$ cat src/rtl/ultrasound_pkg.sv
// Shared state encodings and timing helpers for the ultrasonic sensor scheduler.
package ultrasound_pkg;

    typedef logic [2:0] state_t;

    localparam state_t ST_IDLE      = 3'd0;
    localparam state_t ST_TRIG      = 3'd1;
    localparam state_t ST_WAIT_RISE = 3'd2;
    localparam state_t ST_MEASURE   = 3'd3;
    localparam state_t ST_GUARD     = 3'd4;

    // Clock cycles per microsecond, never below one.
    function automatic int unsigned us_div(input int unsigned clk_hz);
        return (clk_hz / 1000000 == 0) ? 1 : clk_hz / 1000000;
    endfunction

    function automatic int unsigned us_cycles(input int unsigned clk_hz, input int unsigned us);
        return us * us_div(clk_hz);
    endfunction

    // First enabled sensor strictly after cur, wrapping; returns cur when nothing is enabled.
    function automatic int unsigned next_idx(input logic [31:0] mask, input int unsigned cur,
                                             input int unsigned n);
        int unsigned sel;
        int unsigned idx;
        logic        found;
        sel   = cur;
        found = 1'b0;
        for (int unsigned i = 1; i <= n; i++) begin
            idx = (cur + i) % n;
            if (!found && ((mask >> idx) & 32'd1) != 32'd0) begin
                sel   = idx;
                found = 1'b1;
            end
        end
        return sel;
    endfunction

endpackage

$ cat src/rtl/ultrasound_scheduler_timebase.sv
// Microsecond prescaler: us_tick every DIV cycles, restartable so durations align to state entry.
module us_timebase #(
    parameter int unsigned DIV = 50
) (
    input  logic clk,
    input  logic rst_n,
    input  logic clr,
    output logic us_tick
);

    localparam int unsigned PW = (DIV > 1) ? $clog2(DIV) : 1;

    logic [PW-1:0] pre;

    assign us_tick = (pre == PW'(DIV - 1));

    always_ff @(posedge clk or negedge rst_n) begin
        if (!rst_n) begin
            pre <= '0;
        end else if (clr || us_tick) begin
            pre <= '0;
        end else begin
            pre <= pre + PW'(1);
        end
    end

endmodule

$ cat src/rtl/ultrasound_scheduler.sv
// Round-robin trigger/echo sequencer for the ultrasonic range sensors.
// One sensor in flight at a time; each result is strobed out and kept in a per-sensor bank.
module ultrasound_scheduler
    import ultrasound_pkg::*;
#(
    parameter int unsigned CLK_FREQ_HZ = 50000000,
    parameter int unsigned N_SENSORS   = 4,
    parameter int unsigned TRIG_US     = 10,
    parameter int unsigned TIMEOUT_US  = 30000,
    parameter int unsigned GUARD_US    = 10000,
    parameter int unsigned CNT_W       = 16,
    localparam int unsigned IDXW       = (N_SENSORS > 1) ? $clog2(N_SENSORS) : 1
) (
    input  logic                         clk_clk,
    input  logic                         reset_reset_n,
    input  logic                         run,
    input  logic [N_SENSORS-1:0]         enable_mask,
    input  logic [N_SENSORS-1:0]         echo,
    output logic [N_SENSORS-1:0]         trig,
    output logic                         meas_valid,
    output logic [IDXW-1:0]              meas_idx,
    output logic [CNT_W-1:0]             meas_us,
    output logic                         meas_timeout,
    output logic [N_SENSORS*CNT_W-1:0]   dist_flat,
    output logic                         busy
);

    localparam int unsigned DIV     = us_div(CLK_FREQ_HZ);
    localparam logic [32:0] CNT_MAX = (33'd1 << CNT_W) - 33'd1;

    if (TIMEOUT_US >= (64'd1 << CNT_W)) begin : g_timeout_range
        $error("TIMEOUT_US must be below 2**CNT_W");
    end

    state_t            state;
    state_t            state_nxt;
    logic [IDXW-1:0]   cur_idx;
    logic [IDXW-1:0]   sel_idx;
    logic              select;
    logic              post;
    logic              post_to;
    logic [CNT_W-1:0]  post_val;
    logic [32:0]       width_raw;
    logic              clr;
    logic              us_tick;
    logic [31:0]       us_cnt;
    logic [31:0]       cnt_lim;
    logic              cnt_hit;

    logic [N_SENSORS-1:0] echo_s1;
    logic [N_SENSORS-1:0] echo_s2;
    logic [N_SENSORS-1:0] echo_s3;
    logic                 echo_rise;
    logic                 echo_fall;

    always_ff @(posedge clk_clk or negedge reset_reset_n) begin
        if (!reset_reset_n) begin
            echo_s1 <= '0;
            echo_s2 <= '0;
            echo_s3 <= '0;
        end else begin
            echo_s1 <= echo;
            echo_s2 <= echo_s1;
            echo_s3 <= echo_s2;
        end
    end

    assign echo_rise = echo_s2[cur_idx] & ~echo_s3[cur_idx];
    assign echo_fall = ~echo_s2[cur_idx] & echo_s3[cur_idx];

    us_timebase #(
        .DIV(DIV)
    ) u_timebase (
        .clk    (clk_clk),
        .rst_n  (reset_reset_n),
        .clr    (clr),
        .us_tick(us_tick)
    );

    // cnt_hit marks the tick that completes the current state's programmed duration.
    always_comb begin
        cnt_lim = '0;
        case (state)
            ST_TRIG:                  cnt_lim = 32'(TRIG_US - 1);
            ST_WAIT_RISE, ST_MEASURE: cnt_lim = 32'(TIMEOUT_US - 1);
            ST_GUARD:                 cnt_lim = 32'(GUARD_US - 1);
            default:                  cnt_lim = '0;
        endcase
        cnt_hit = us_tick && (us_cnt == cnt_lim);
    end

    always_comb begin
        state_nxt = state;
        select    = 1'b0;
        post      = 1'b0;
        post_to   = 1'b0;
        sel_idx   = IDXW'(next_idx(32'(enable_mask), 32'(cur_idx), N_SENSORS));
        case (state)
            ST_IDLE: begin
                if (run && |enable_mask) begin
                    state_nxt = ST_TRIG;
                    select    = 1'b1;
                end
            end
            ST_TRIG: begin
                if (cnt_hit) state_nxt = ST_WAIT_RISE;
            end
            ST_WAIT_RISE: begin
                if (echo_rise) begin
                    state_nxt = ST_MEASURE;
                end else if (cnt_hit) begin
                    state_nxt = ST_GUARD;
                    post      = 1'b1;
                    post_to   = 1'b1;
                end
            end
            ST_MEASURE: begin
                if (echo_fall) begin
                    state_nxt = ST_GUARD;
                    post      = 1'b1;
                end else if (cnt_hit) begin
                    state_nxt = ST_GUARD;
                    post      = 1'b1;
                    post_to   = 1'b1;
                end
            end
            ST_GUARD: begin
                if (cnt_hit) begin
                    if (run && |enable_mask) begin
                        state_nxt = ST_TRIG;
                        select    = 1'b1;
                    end else begin
                        state_nxt = ST_IDLE;
                    end
                end
            end
            default: state_nxt = ST_IDLE;
        endcase
        clr = (state_nxt != state);
    end

    // The tick landing on the fall cycle is part of the pulse, so count it in the posted width.
    always_comb begin
        width_raw = {1'b0, us_cnt} + {32'd0, us_tick};
        if (post_to || width_raw > CNT_MAX) begin
            post_val = '1;
        end else begin
            post_val = width_raw[CNT_W-1:0];
        end
    end

    always_ff @(posedge clk_clk or negedge reset_reset_n) begin
        if (!reset_reset_n) begin
            state   <= ST_IDLE;
            cur_idx <= IDXW'(N_SENSORS - 1);
            us_cnt  <= '0;
        end else begin
            state <= state_nxt;
            if (select) cur_idx <= sel_idx;
            if (clr) begin
                us_cnt <= '0;
            end else if (us_tick && state != ST_IDLE) begin
                us_cnt <= us_cnt + 32'd1;
            end
        end
    end

    always_ff @(posedge clk_clk or negedge reset_reset_n) begin
        if (!reset_reset_n) begin
            meas_valid   <= 1'b0;
            meas_idx     <= '0;
            meas_us      <= '0;
            meas_timeout <= 1'b0;
            dist_flat    <= '0;
        end else begin
            meas_valid <= post;
            if (post) begin
                meas_idx     <= cur_idx;
                meas_us      <= post_val;
                meas_timeout <= post_to;
            end
            for (int unsigned i = 0; i < N_SENSORS; i++) begin
                if (post && cur_idx == IDXW'(i)) dist_flat[i*CNT_W +: CNT_W] <= post_val;
            end
        end
    end

    always_comb begin
        trig = '0;
        if (state == ST_TRIG) trig[cur_idx] = 1'b1;
    end

    assign busy = (state != ST_IDLE);

endmodule
$ cat config.mk
export PLATFORM = asap7
export DESIGN_NAME = ultrasound_scheduler
export DESIGN_NICKNAME = d
export VERILOG_FILES = /design/src/rtl/ultrasound_pkg.sv /design/src/rtl/ultrasound_scheduler_timebase.sv /design/src/rtl/ultrasound_scheduler.sv
export SDC_FILE = /design/constraint.sdc
export NUM_CORES = 1
export LEC_CHECK = 0
export ABC_AREA = 1
export BUFFER_PORTS_ARGS = -buffer_cell BUFx3_ASAP7_75t_R
export CORE_MARGIN = 1.2
export CORE_UTILIZATION = 45
export CORNER = TC
export DETAILED_ROUTE_END_ITERATION = 10
export PLACE_DENSITY_LB_ADDON = 0.3
export SLEW_MARGIN = 20
export SYNTH_ARGS = -nofsm -noshare
export SYNTH_HDL_FRONTEND = slang
export SYNTH_SLANG_ARGS = --single-unit
$ cat constraint.sdc
# times in ps, capacitances in fF
create_clock -name clk_clk -period 639 [get_ports clk_clk]
set_clock_uncertainty 20 [all_clocks]
set_input_delay 95.85 -clock clk_clk [delete_from_list [all_inputs] [get_ports clk_clk]]
set_output_delay 95.85 -clock clk_clk [all_outputs]
set_load 1 [all_outputs]
==> run_results.csv, run 1 <==
group,metric,value,unit
outcome,outcome,"finished, final reports clean",
setup_path,crit_chain,"NOR2x2, NAND2x1, NOR2x1, NAND2x1, NOR2x1, AND3x1, XOR2x2, OAI21x1, NAND3x1, BUFx3, OAI21x1, NAND2x2",
layout,fin_area,162,um2
logic_synthesis,syn-cell-area,141,um2
power,pwr-share-clk,0.607,
global_route,grt_max_degree,51,
sta,clock.fmax,1810,MHz
power,leakagePower,139,nW
sta,finalCritPeriodShare,0.863,
drt,vias_per_cell,6.47,
drt,dr.pass1.iters,4,
setup_path,critPathCaptureType,"register",
setup_path,cp_max_fo,39,
sta,relSlewSlack,0.481,
layout,drive_above_1_share,0.250,
clock_tree,clkTransAtPathRegs,17,ps
logic_synthesis,synthArstFlopShare,1.00,
sta,hold_viol_final,0,
clock_tree,root_buffer,"BUFx4",
logic_synthesis,avgSynthCellArea,0.134,um2
logic_synthesis,synthCells,1051,
logic_synthesis,synth_cell_types,33,
placed_design,place_area,156,um2
global_route,grt_overflow,0,
power,cellInternalPower,0.000295,W
layout,fin_nets,1288,
floorplanning,die_area,404,um2
setup_path,cp.arrival,596,ps
global_route,grt_use_m2,0.212,
clock_tree,cts_buffers,17,
global_route,grt_pass1_vias,8508,
floorplanning,die_w,20.1,um
placed_design,place_hpwl,2120,um
hold_path,hp-class,"in2async",
global_route,grtUsagem3,0.174,
job,max_cap_violations,0,
global_route,top_usage_layer,"M2",
floorplanning,num_rows,65,
global_route,grt_usage,0.0872,
floorplanning,ioPinCount,100,
floorplanning,die_y,20.1,um
logic_synthesis,ys.flop_type,"DFFASRHQNx1",
sta,slew_violations,0,
sta,hold_slack,17.3,ps
drt,wl_m3,1400,um
logic_synthesis,ys_ff_latch,139,
setup_path,crit_slowest_cell,"DFFASRHQNx1",
floorplanning,core-area,310,um2
global_route,grt_pass1_wl,4510,um
clock_tree,h-tree-depth,4,
drt,route.detailed.drc,0,
logic_synthesis,synth_commonest_cells,"NAND2x1 (186), INVx1 (154), DFFASRHQNx1 (139), NOR2x1 (135), OAI21x1 (107)",
power,switching_share,0.302,
logic_synthesis,synthMostInstantiatedCell,"NAND2x1",
placed_design,port_buffers,99,
setup_path,worstSetupStartpointType,"register",
drt,wl_per_cell,2.00,um
power,pwr-share-comb,0.041,
global_route,use_m4,0.0225,
setup_path,cpPeakStageDelay,94,ps
layout,syn2layout_area_growth,14.6,%
logic_synthesis,synth_top_area_frac,0.373,
sta,rsz0062_at_grt,"no",
logic_synthesis,synth-seq-area-share,0.373,
drt,vias,9188,
power,vdd.ir_drop.worst,1.34,mV
clock_tree,cts_tree,"built",
drt,drt-total-wl,2840,um
logic_synthesis,synthTopCellsByArea,"DFFASRHQNx1 (37%), NAND2x1 (12%), OAI21x1 (8.8%)",
placed_design,place_congestion,0.576,
sta,tightest_slew,166,ps
sta,post-route-min-period,551,ps
logic_synthesis,synth_area_leader_cell,"DFFASRHQNx1",
drt,drt-m2-wl,1170,um
drt,dr_wl_m4,215,um
layout,num_antenna_cells,0,
power,seqPwrFrac,0.352,
clock_tree,cts_resized,0,
sta,fin_tns_setup,0,ps
drt,ant_nets,0,
clock_tree,insertion_delay,88,ps
power,switchingPower,0.000128,W
sta,setup_viol,0,
setup_path,cp.required,684,ps
setup_path,critPathKind,"reg2reg",
drt,dr.first_iter.drc_count,167,
clock_tree,cts.sink_count,139,
floorplanning,start_util,0.455,
clock_tree,clock_path_buffers,2,
logic_synthesis,ys_warn_count,1,
power,cellPowerDensity,2620,nW/um2
==> cell type report <==
cell class              count  area (um2)
clock buffers              22        4.20
multi-input cells         695        75.8
fillers                  1662         148
well taps                 130        3.79
repair buffers            121        10.5
flip-flops and latches    139        52.7
clock inverters            10        1.20
inverters                 164        7.46
tie cells                 139        6.08
==> sequential cells by signal (all words and copies together) (netlist names) <==
name and cells:
echo_s3 4, echo_s1 4, us_cnt 32, cur_idx 2
meas_valid 1, state 3, meas_idx 2, meas_timeout 1
u_timebase.pre 6, dist_flat 64, meas_us 16, echo_s2 4
==> cell usage in the layout, fill, tap and decap left out, drive strengths merged <==
cell type    n
NAND2      271
INV        173
BUF        143
NOR2       141
DFFASRHQN  139
TIEHI      139
OAI21      107
XOR2        29
AO21        22
AND2        22
AOI21       20
NOR3        19
NAND3       14
OR3         10
AND3         9
OA21         8
AOI22        7
XNOR2        6
OA22         3
AOI211       2
OAI22        2
AND4         1
AO22         1
OR4          1
CKINVDC      1
==> logic make-up after synthesis <==
| logic type | synth area share |
|---|---|
| AOI/OAI and AO/OA | 0.140 |
| xor gates and xnor gates | 0.0398 |
| buffers and inverters | 0.0890 |
| DFF | 0.373 |
| other | 0.000310 |
| and+or+nand+nor | 0.357 |
==> per-layer routing <==
metal,up-vias,part of all wire
M1,3503,-
M3,411,0.49
M4,66,0.076
M6,0,0
M2,5208,0.41
M7,-,0
M5,0,0.019
==> power groups by stage <==
stage / Combinational, W / Clock [W] / Sequential (W)
detailed placement: 0.0000164 / 0 / 0.000153
global route: 0.0000190 / 0.000269 / 0.000149
finish: 0.0000174 / 0.000257 / 0.000149
global placement: 0.0000163 / 0 / 0.000153
CTS: 0.0000168 / 0.000260 / 0.000149
floorplan: 0.00000897 / 0 / 0.000153
==> metrics by stage <==
stage,util,std cells,setup slack (ps),total power [W]
3_3_place_gp,0.503,1379,104,0.000169
6_report,0.522,1420,87.8,0.000423
4_1_cts,0.521,1415,97.9,0.000426
5_1_grt,0.522,1420,72.3,0.000437
3_5_place_dp,0.503,1379,100,0.000169
2_1_floorplan,-,1189,185,0.000162
==> timing repair <==
action	CTS	global route
hold buffers	4	5
setup buffers	0	0
endpoints found under the hold margin	4	5
==> critical path: cells and delay by family (launching register included) <==
family,cells,cell delay [ps]
buf+inv,1,77
xor+xnor,1,40
simple gates,8,238
flops,1,94
compound gates,2,43
==> final timing paths <==
check / slack (ps) / cells past startpoint / from / endpoint
max: 88 / 12 / us_cnt[15] / dist_flat[5]
min: 17 / 2 / reset_reset_n / dist_flat[29]
max reg2reg: 88 / 12 / us_cnt[15] / dist_flat[5]
min reg2reg: 21 / 1 / echo_s1[1] / echo_s2[1]
max in group asynchronous: 433 / 3 / reset_reset_n / dist_flat[63]
min in group clk_clk: 21 / 3 / echo[0] / echo_s1[0]
Note: power is estimated with default switching activity, not from simulation.
==> run 2, diff against run 1 <==
Settings changed: ABC_AREA 1 to not set.
==> run_results.csv, run 2 <==
group,metric,value,unit
outcome,outcome,"finished, final reports clean",
clock_tree,insertion_delay,86,ps
drt,drt-total-wl,2350,um
drt,vias,7810,
logic_synthesis,synth_cell_types,41,
clock_tree,cts_buffers,17,
power,vdd.ir_drop.worst,1.58,mV
setup_path,critPathCaptureType,"register",
layout,num_antenna_cells,0,
clock_tree,cts_resized,0,
sta,hold_viol_final,0,
logic_synthesis,ys_ff_latch,139,
drt,drt-m2-wl,885,um
hold_path,hp-class,"in2reg",
sta,clock.fmax,1830,MHz
placed_design,place_hpwl,1670,um
sta,slew_violations,0,
sta,relSlewSlack,0.457,
power,leakagePower,111,nW
drt,vias_per_cell,7.33,
clock_tree,hold_buffers,4,
floorplanning,ioPinCount,100,
global_route,grt_pass1_wl,3680,um
layout,syn2layout_area_growth,17.9,%
logic_synthesis,ys.flop_type,"DFFASRHQNx1",
floorplanning,start_util,0.457,
logic_synthesis,synth_commonest_cells,"DFFASRHQNx1 (139), INVx1 (113), AOI22x1 (81), OR3x1 (35), AND4x1 (32)",
logic_synthesis,synthCells,719,
logic_synthesis,ys_warn_count,1,
setup_path,cp_max_fo,16,
logic_synthesis,syn-cell-area,113,um2
layout,largest_reg_flops,64,
global_route,grt_max_degree,98,
clock_tree,cts_tree,"built",
setup_path,cp.arrival,598,ps
hold_path,worstHoldStart,"echo[0]",
setup_path,cp.required,691,ps
layout,drive_above_1_share,0.268,
logic_synthesis,synth_top_area_frac,0.467,
layout,top_regs,"dist_flat x64, us_cnt x32, meas_us x16",
placed_design,dp.cells,1025,
power,cellPowerDensity,4080,nW/um2
sta,setup_viol,0,
logic_synthesis,avgSynthCellArea,0.157,um2
clock_tree,clkTransAtPathRegs,17,ps
global_route,grt_pass1_vias,6866,
floorplanning,die_y,18.2,um
floorplanning,die_area,333,um2
global_route,grt_overflow,0,
clock_tree,h-tree-depth,4,
setup_path,crit_path_start,"state[0]",
global_route,grt_usage,0.0854,
placed_design,place_congestion,0.596,
placed_design,port_buffers,99,
drt,dr_wl_m4,238,um
drt,ant_nets,0,
drt,wl_per_cell,2.20,um
logic_synthesis,synthArstFlopShare,1.00,
setup_path,critPathKind,"reg2reg",
setup_path,worstSetupStartpointType,"register",
logic_synthesis,synthTopCellsByArea,"DFFASRHQNx1 (47%), AOI22x1 (10%), INVx1 (4.4%)",
sta,finalCritPeriodShare,0.854,
logic_synthesis,synth_area_leader_cell,"DFFASRHQNx1",
drt,dr.first_iter.drc_count,186,
layout,fillerInstances,1262,
layout,final-instance-count-excl-fill,1065,
layout,layout_common_cells,"DFFASRHQNx1 (139), TIEHIx1 (139), INVx1 (113)",
drt,top_layer_used,"M5",
drt,dr.pass1.iters,4,
sta,fin_tns_setup,0,ps
clock_tree,root_buffer,"BUFx4",
drt,wl_m3,1160,um
floorplanning,die_w,18.2,um
clock_tree,clock_path_buffers,2,
clock_tree,post-cts-setup-buffers,0,
layout,largest-register,"dist_flat",
sta,rsz0062_at_grt,"no",
setup_path,r2r-start,"state[0]",
layout,fin_nets,947,
floorplanning,core-area,247,um2
sta,tightest_slew,174,ps
sta,post-route-min-period,546,ps
floorplanning,num_rows,58,
job,max_cap_violations,0,
logic_synthesis,synth-seq-area-share,0.467,
logic_synthesis,synthMostInstantiatedCell,"DFFASRHQNx1",
clock_tree,cts.sink_count,139,
drt,route.detailed.drc,0,
-- run 2: worst max-delay path, stage by stage (launching register included) --
cell and delay, ps:
DFFASRHQNx1 90, NAND2x1 50, XOR2x2 37, OR3x1 33
AO22x1 39, OA31x2 28, OR3x1 52, INVx2 44
AND3x1 102, AOI22x1 31
-- run 2: per-stage QoR --
step	util	setup WS (ps)	instance area, um2	hold WS, ps	power [W]
2_1_floorplan	-	174	119	26.6	0.000277
3_3_place_gp	0.511	104	126	26.9	0.000295
3_5_place_dp	0.511	99.6	126	27.0	0.000297
4_1_cts	0.535	97.3	132	4.54	0.000544
5_1_grt	0.539	75.7	133	0.0768	0.000561
6_report	0.539	93.3	133	5.88	0.000543
-- run 2: worst paths after layout --
kind,to,slack (ps),cells past startpoint
worst min-delay path,echo_s1[0],6,2
max in group asynchronous,meas_us[4],457,4
worst max register to register,meas_us[14],93,9
min in group asynchronous,dist_flat[33],6,2
worst min register to register,echo_s2[1],26,1
worst max-delay path,meas_us[14],93,9
-- run 2: cell families after synthesis --
logic type,Yosys count,synth area share
AO/OA/AOI/OAI,153,0.181
XOR/XNOR,45,0.0643
buffers and inverters,173,0.0973
flip-flops,139,0.467
other,1,0.000387
AND/OR/NAND/NOR,208,0.191
-- run 2: final cells by class --
| class | count | area, um2 | area share |
|---|---|---|---|
| clock inverter | 14 | 2.17 | 0.0163 |
| timing repair buffer | 119 | 11.1 | 0.0834 |
| sequential | 139 | 52.7 | 0.396 |
| tap | 116 | 3.38 | 0.0254 |
| inverter | 114 | 5.00 | 0.0376 |
| tie | 139 | 6.08 | 0.0457 |
| multi-input combinational | 406 | 49.2 | 0.370 |
| clock buffer | 18 | 3.44 | 0.0259 |
-- run 2: metal layers --
metal  GRT usage  vias to the layer above
M1             -                     2818
M2         0.203                     4458
M3         0.172                      473
M4        0.0235                       61
M5        0.0196                        0
M6             0                        0
M7             0                        -
-- run 2: report_power, final --
part | leakage (nW) | internal (W) | total, W | switching (W)
clock | 7.14 | 0.000126 | 0.000248 | 0.000122
combinational | 83.2 | 0.0000537 | 0.000111 | 0.0000575
sequential | 20.4 | 0.000167 | 0.000184 | 0.0000164
==> run 3, diff against run 2 <==
Clock period 639 ps to 658 ps, I/O delays scaled along.
==> run_results.csv, run 3 (synthesized netlist as in run 2, its figures left out) <==
group,metric,value,unit
outcome,outcome,"finished, final reports clean",
setup_path,path_buf_inv,0,
layout,largest-register,"dist_flat",
floorplanning,core-area,247,um2
sta,slew_violations,0,
sta,tightest_slew,194,ps
drt,drt-total-wl,2310,um
floorplanning,start_util,0.457,
drt,ant_nets,0,
power,vdd.ir_drop.worst,1.45,mV
layout,num_antenna_cells,0,
power,power,0.000530,W
clock_tree,post-cts-setup-buffers,0,
layout,layout_common_cells,"DFFASRHQNx1 (139), TIEHIx1 (139), INVx1 (113)",
setup_path,crit_chain,"OR4x2, OR4x2, OR5x1, XNOR2x1, AND3x1, AND5x2, AND3x1, AOI22x1",
sta,hold_slack,8.43,ps
hold_path,worstHoldStart,"echo[0]",
setup_path,reg2reg_to,"meas_us[14]",
global_route,grt_pass1_wl,3650,um
job,max_cap_violations,0,
sta,hold_viol_final,0,
hold_path,hp-class,"in2reg",
floorplanning,num_rows,58,
drt,route.detailed.drc,0,
clock_tree,cts.sink_count,139,
clock_tree,clkTransAtPathRegs,18,ps
setup_path,worstSetupStartpointType,"register",
floorplanning,die_w,18.2,um
drt,wl_per_cell,2.17,um
sta,setup_viol,0,
clock_tree,cts_tree,"built",
placed_design,place_congestion,0.581,
power,cellPowerDensity,3990,nW/um2
drt,dr.first_iter.drc_count,255,
placed_design,post-place-ws,122,ps
global_route,grt_overflow,0,
power,leakagePower,110,nW
setup_path,critPathKind,"reg2reg",
layout,drive_above_1_share,0.266,
hold_path,holdPathEnd,"echo_s1[0]",
placed_design,place_hpwl,1650,um
sta,relSlewSlack,0.392,
clock_tree,root_buffer,"BUFx4",
setup_path,rrSetupSlack,115,ps
sta,post-route-min-period,543,ps
setup_path,cp_max_fo,16,
floorplanning,die_area,333,um2
setup_path,cp.arrival,596,ps
sta,clock.fmax,1840,MHz
sta,fin_tns_setup,0,ps
clock_tree,cts_resized,0,
placed_design,port_buffers,99,
layout,largest_reg_flops,64,
setup_path,crit_slowest_cell,"AND3x1",
layout,fin_nets,945,
hold_path,hold_path_depth,2,
layout,top_regs,"dist_flat x64, us_cnt x32, meas_us x16",
setup_path,cp.depth,8,
sta,finalCritPeriodShare,0.826,
global_route,grt_max_degree,79,
setup_path,cpPeakStageDelay,96,ps
layout,syn2layout_area_growth,17.5,%
floorplanning,ioPinCount,100,
clock_tree,clock_path_buffers,2,
sta,rsz0062_at_grt,"no",
setup_path,r2r_cells,8,
setup_path,critPathCaptureType,"register",
drt,vias_per_cell,7.40,
global_route,grt_pass1_vias,6956,
clock_tree,h-tree-depth,4,
global_route,grt_usage,0.0845,
setup_path,r2r-start,"us_cnt[1]",
floorplanning,die_y,18.2,um
clock_tree,cts_buffers,17,
drt,vias,7865,
layout,fin_area,133,um2
drt,dr.pass1.iters,4,
setup_path,cp.required,711,ps
placed_design,place_area,126,um2
sta,timing.final.ws_setup,115,ps
clock_tree,insertion_delay,86,ps
setup_path,cp_top_family,"simple AND/OR/NAND/NOR gates",
==> run 3: layout make-up <==
type                    instances  area (um2)
clock buffers                  18        3.54
clock inverters                14        2.55
fillers                      1269         114
inverters                     114        5.00
multi-input cells             406        49.2
flip-flops and latches        139        52.7
well taps                     116        3.38
tie cells                     139        6.08
repair buffers                117        10.2
==> run 3: worst max path at each step <==
stage | from | to | slack [ps]
final | us_cnt[1] | meas_us[14] | 115
after global routing | state[2] | meas_us[14] | 100
after CTS | us_cnt[1] | meas_us[14] | 121
after detailed placement | state[2] | meas_us[14] | 122
after global placement | state[2] | meas_us[14] | 124
after floorplan | us_cnt[1] | dist_flat[26] | 193
==> run 3: per-layer routing <==
layer | wire, um | vias to the layer above | share of wire | track usage
M4 | 234 | 63 | 0.10 | 0.0208
M3 | 1130 | 523 | 0.49 | 0.167
M7 | 0 | - | 0 | 0
M6 | 0 | 0 | 0 | 0
M5 | 56 | 2 | 0.024 | 0.0182
M2 | 895 | 4462 | 0.39 | 0.209
M1 | - | 2815 | - | -
==> run 3: metrics by stage <==
stage | util | std cells
2_1_floorplan | - | 857
3_3_place_gp | 0.511 | 1027
3_5_place_dp | 0.511 | 1027
4_1_cts | 0.537 | 1063
5_1_grt | 0.537 | 1063
6_report | 0.537 | 1063
==> run 3: what timing repair did <==
item,CTS,global route
endpoints found under the setup margin,0,0
hold buffers,4,0
endpoints found under the hold margin,4,0
==> run 3: power by group <==
| group | switching, W | total, W | internal (W) |
|---|---|---|---|
| combinational | 0.0000560 | 0.000107 | 0.0000505 |
| clock | 0.000120 | 0.000245 | 0.000125 |
| sequential | 0.0000154 | 0.000178 | 0.000163 |
| total | 0.000191 | 0.000530 | 0.000338 |
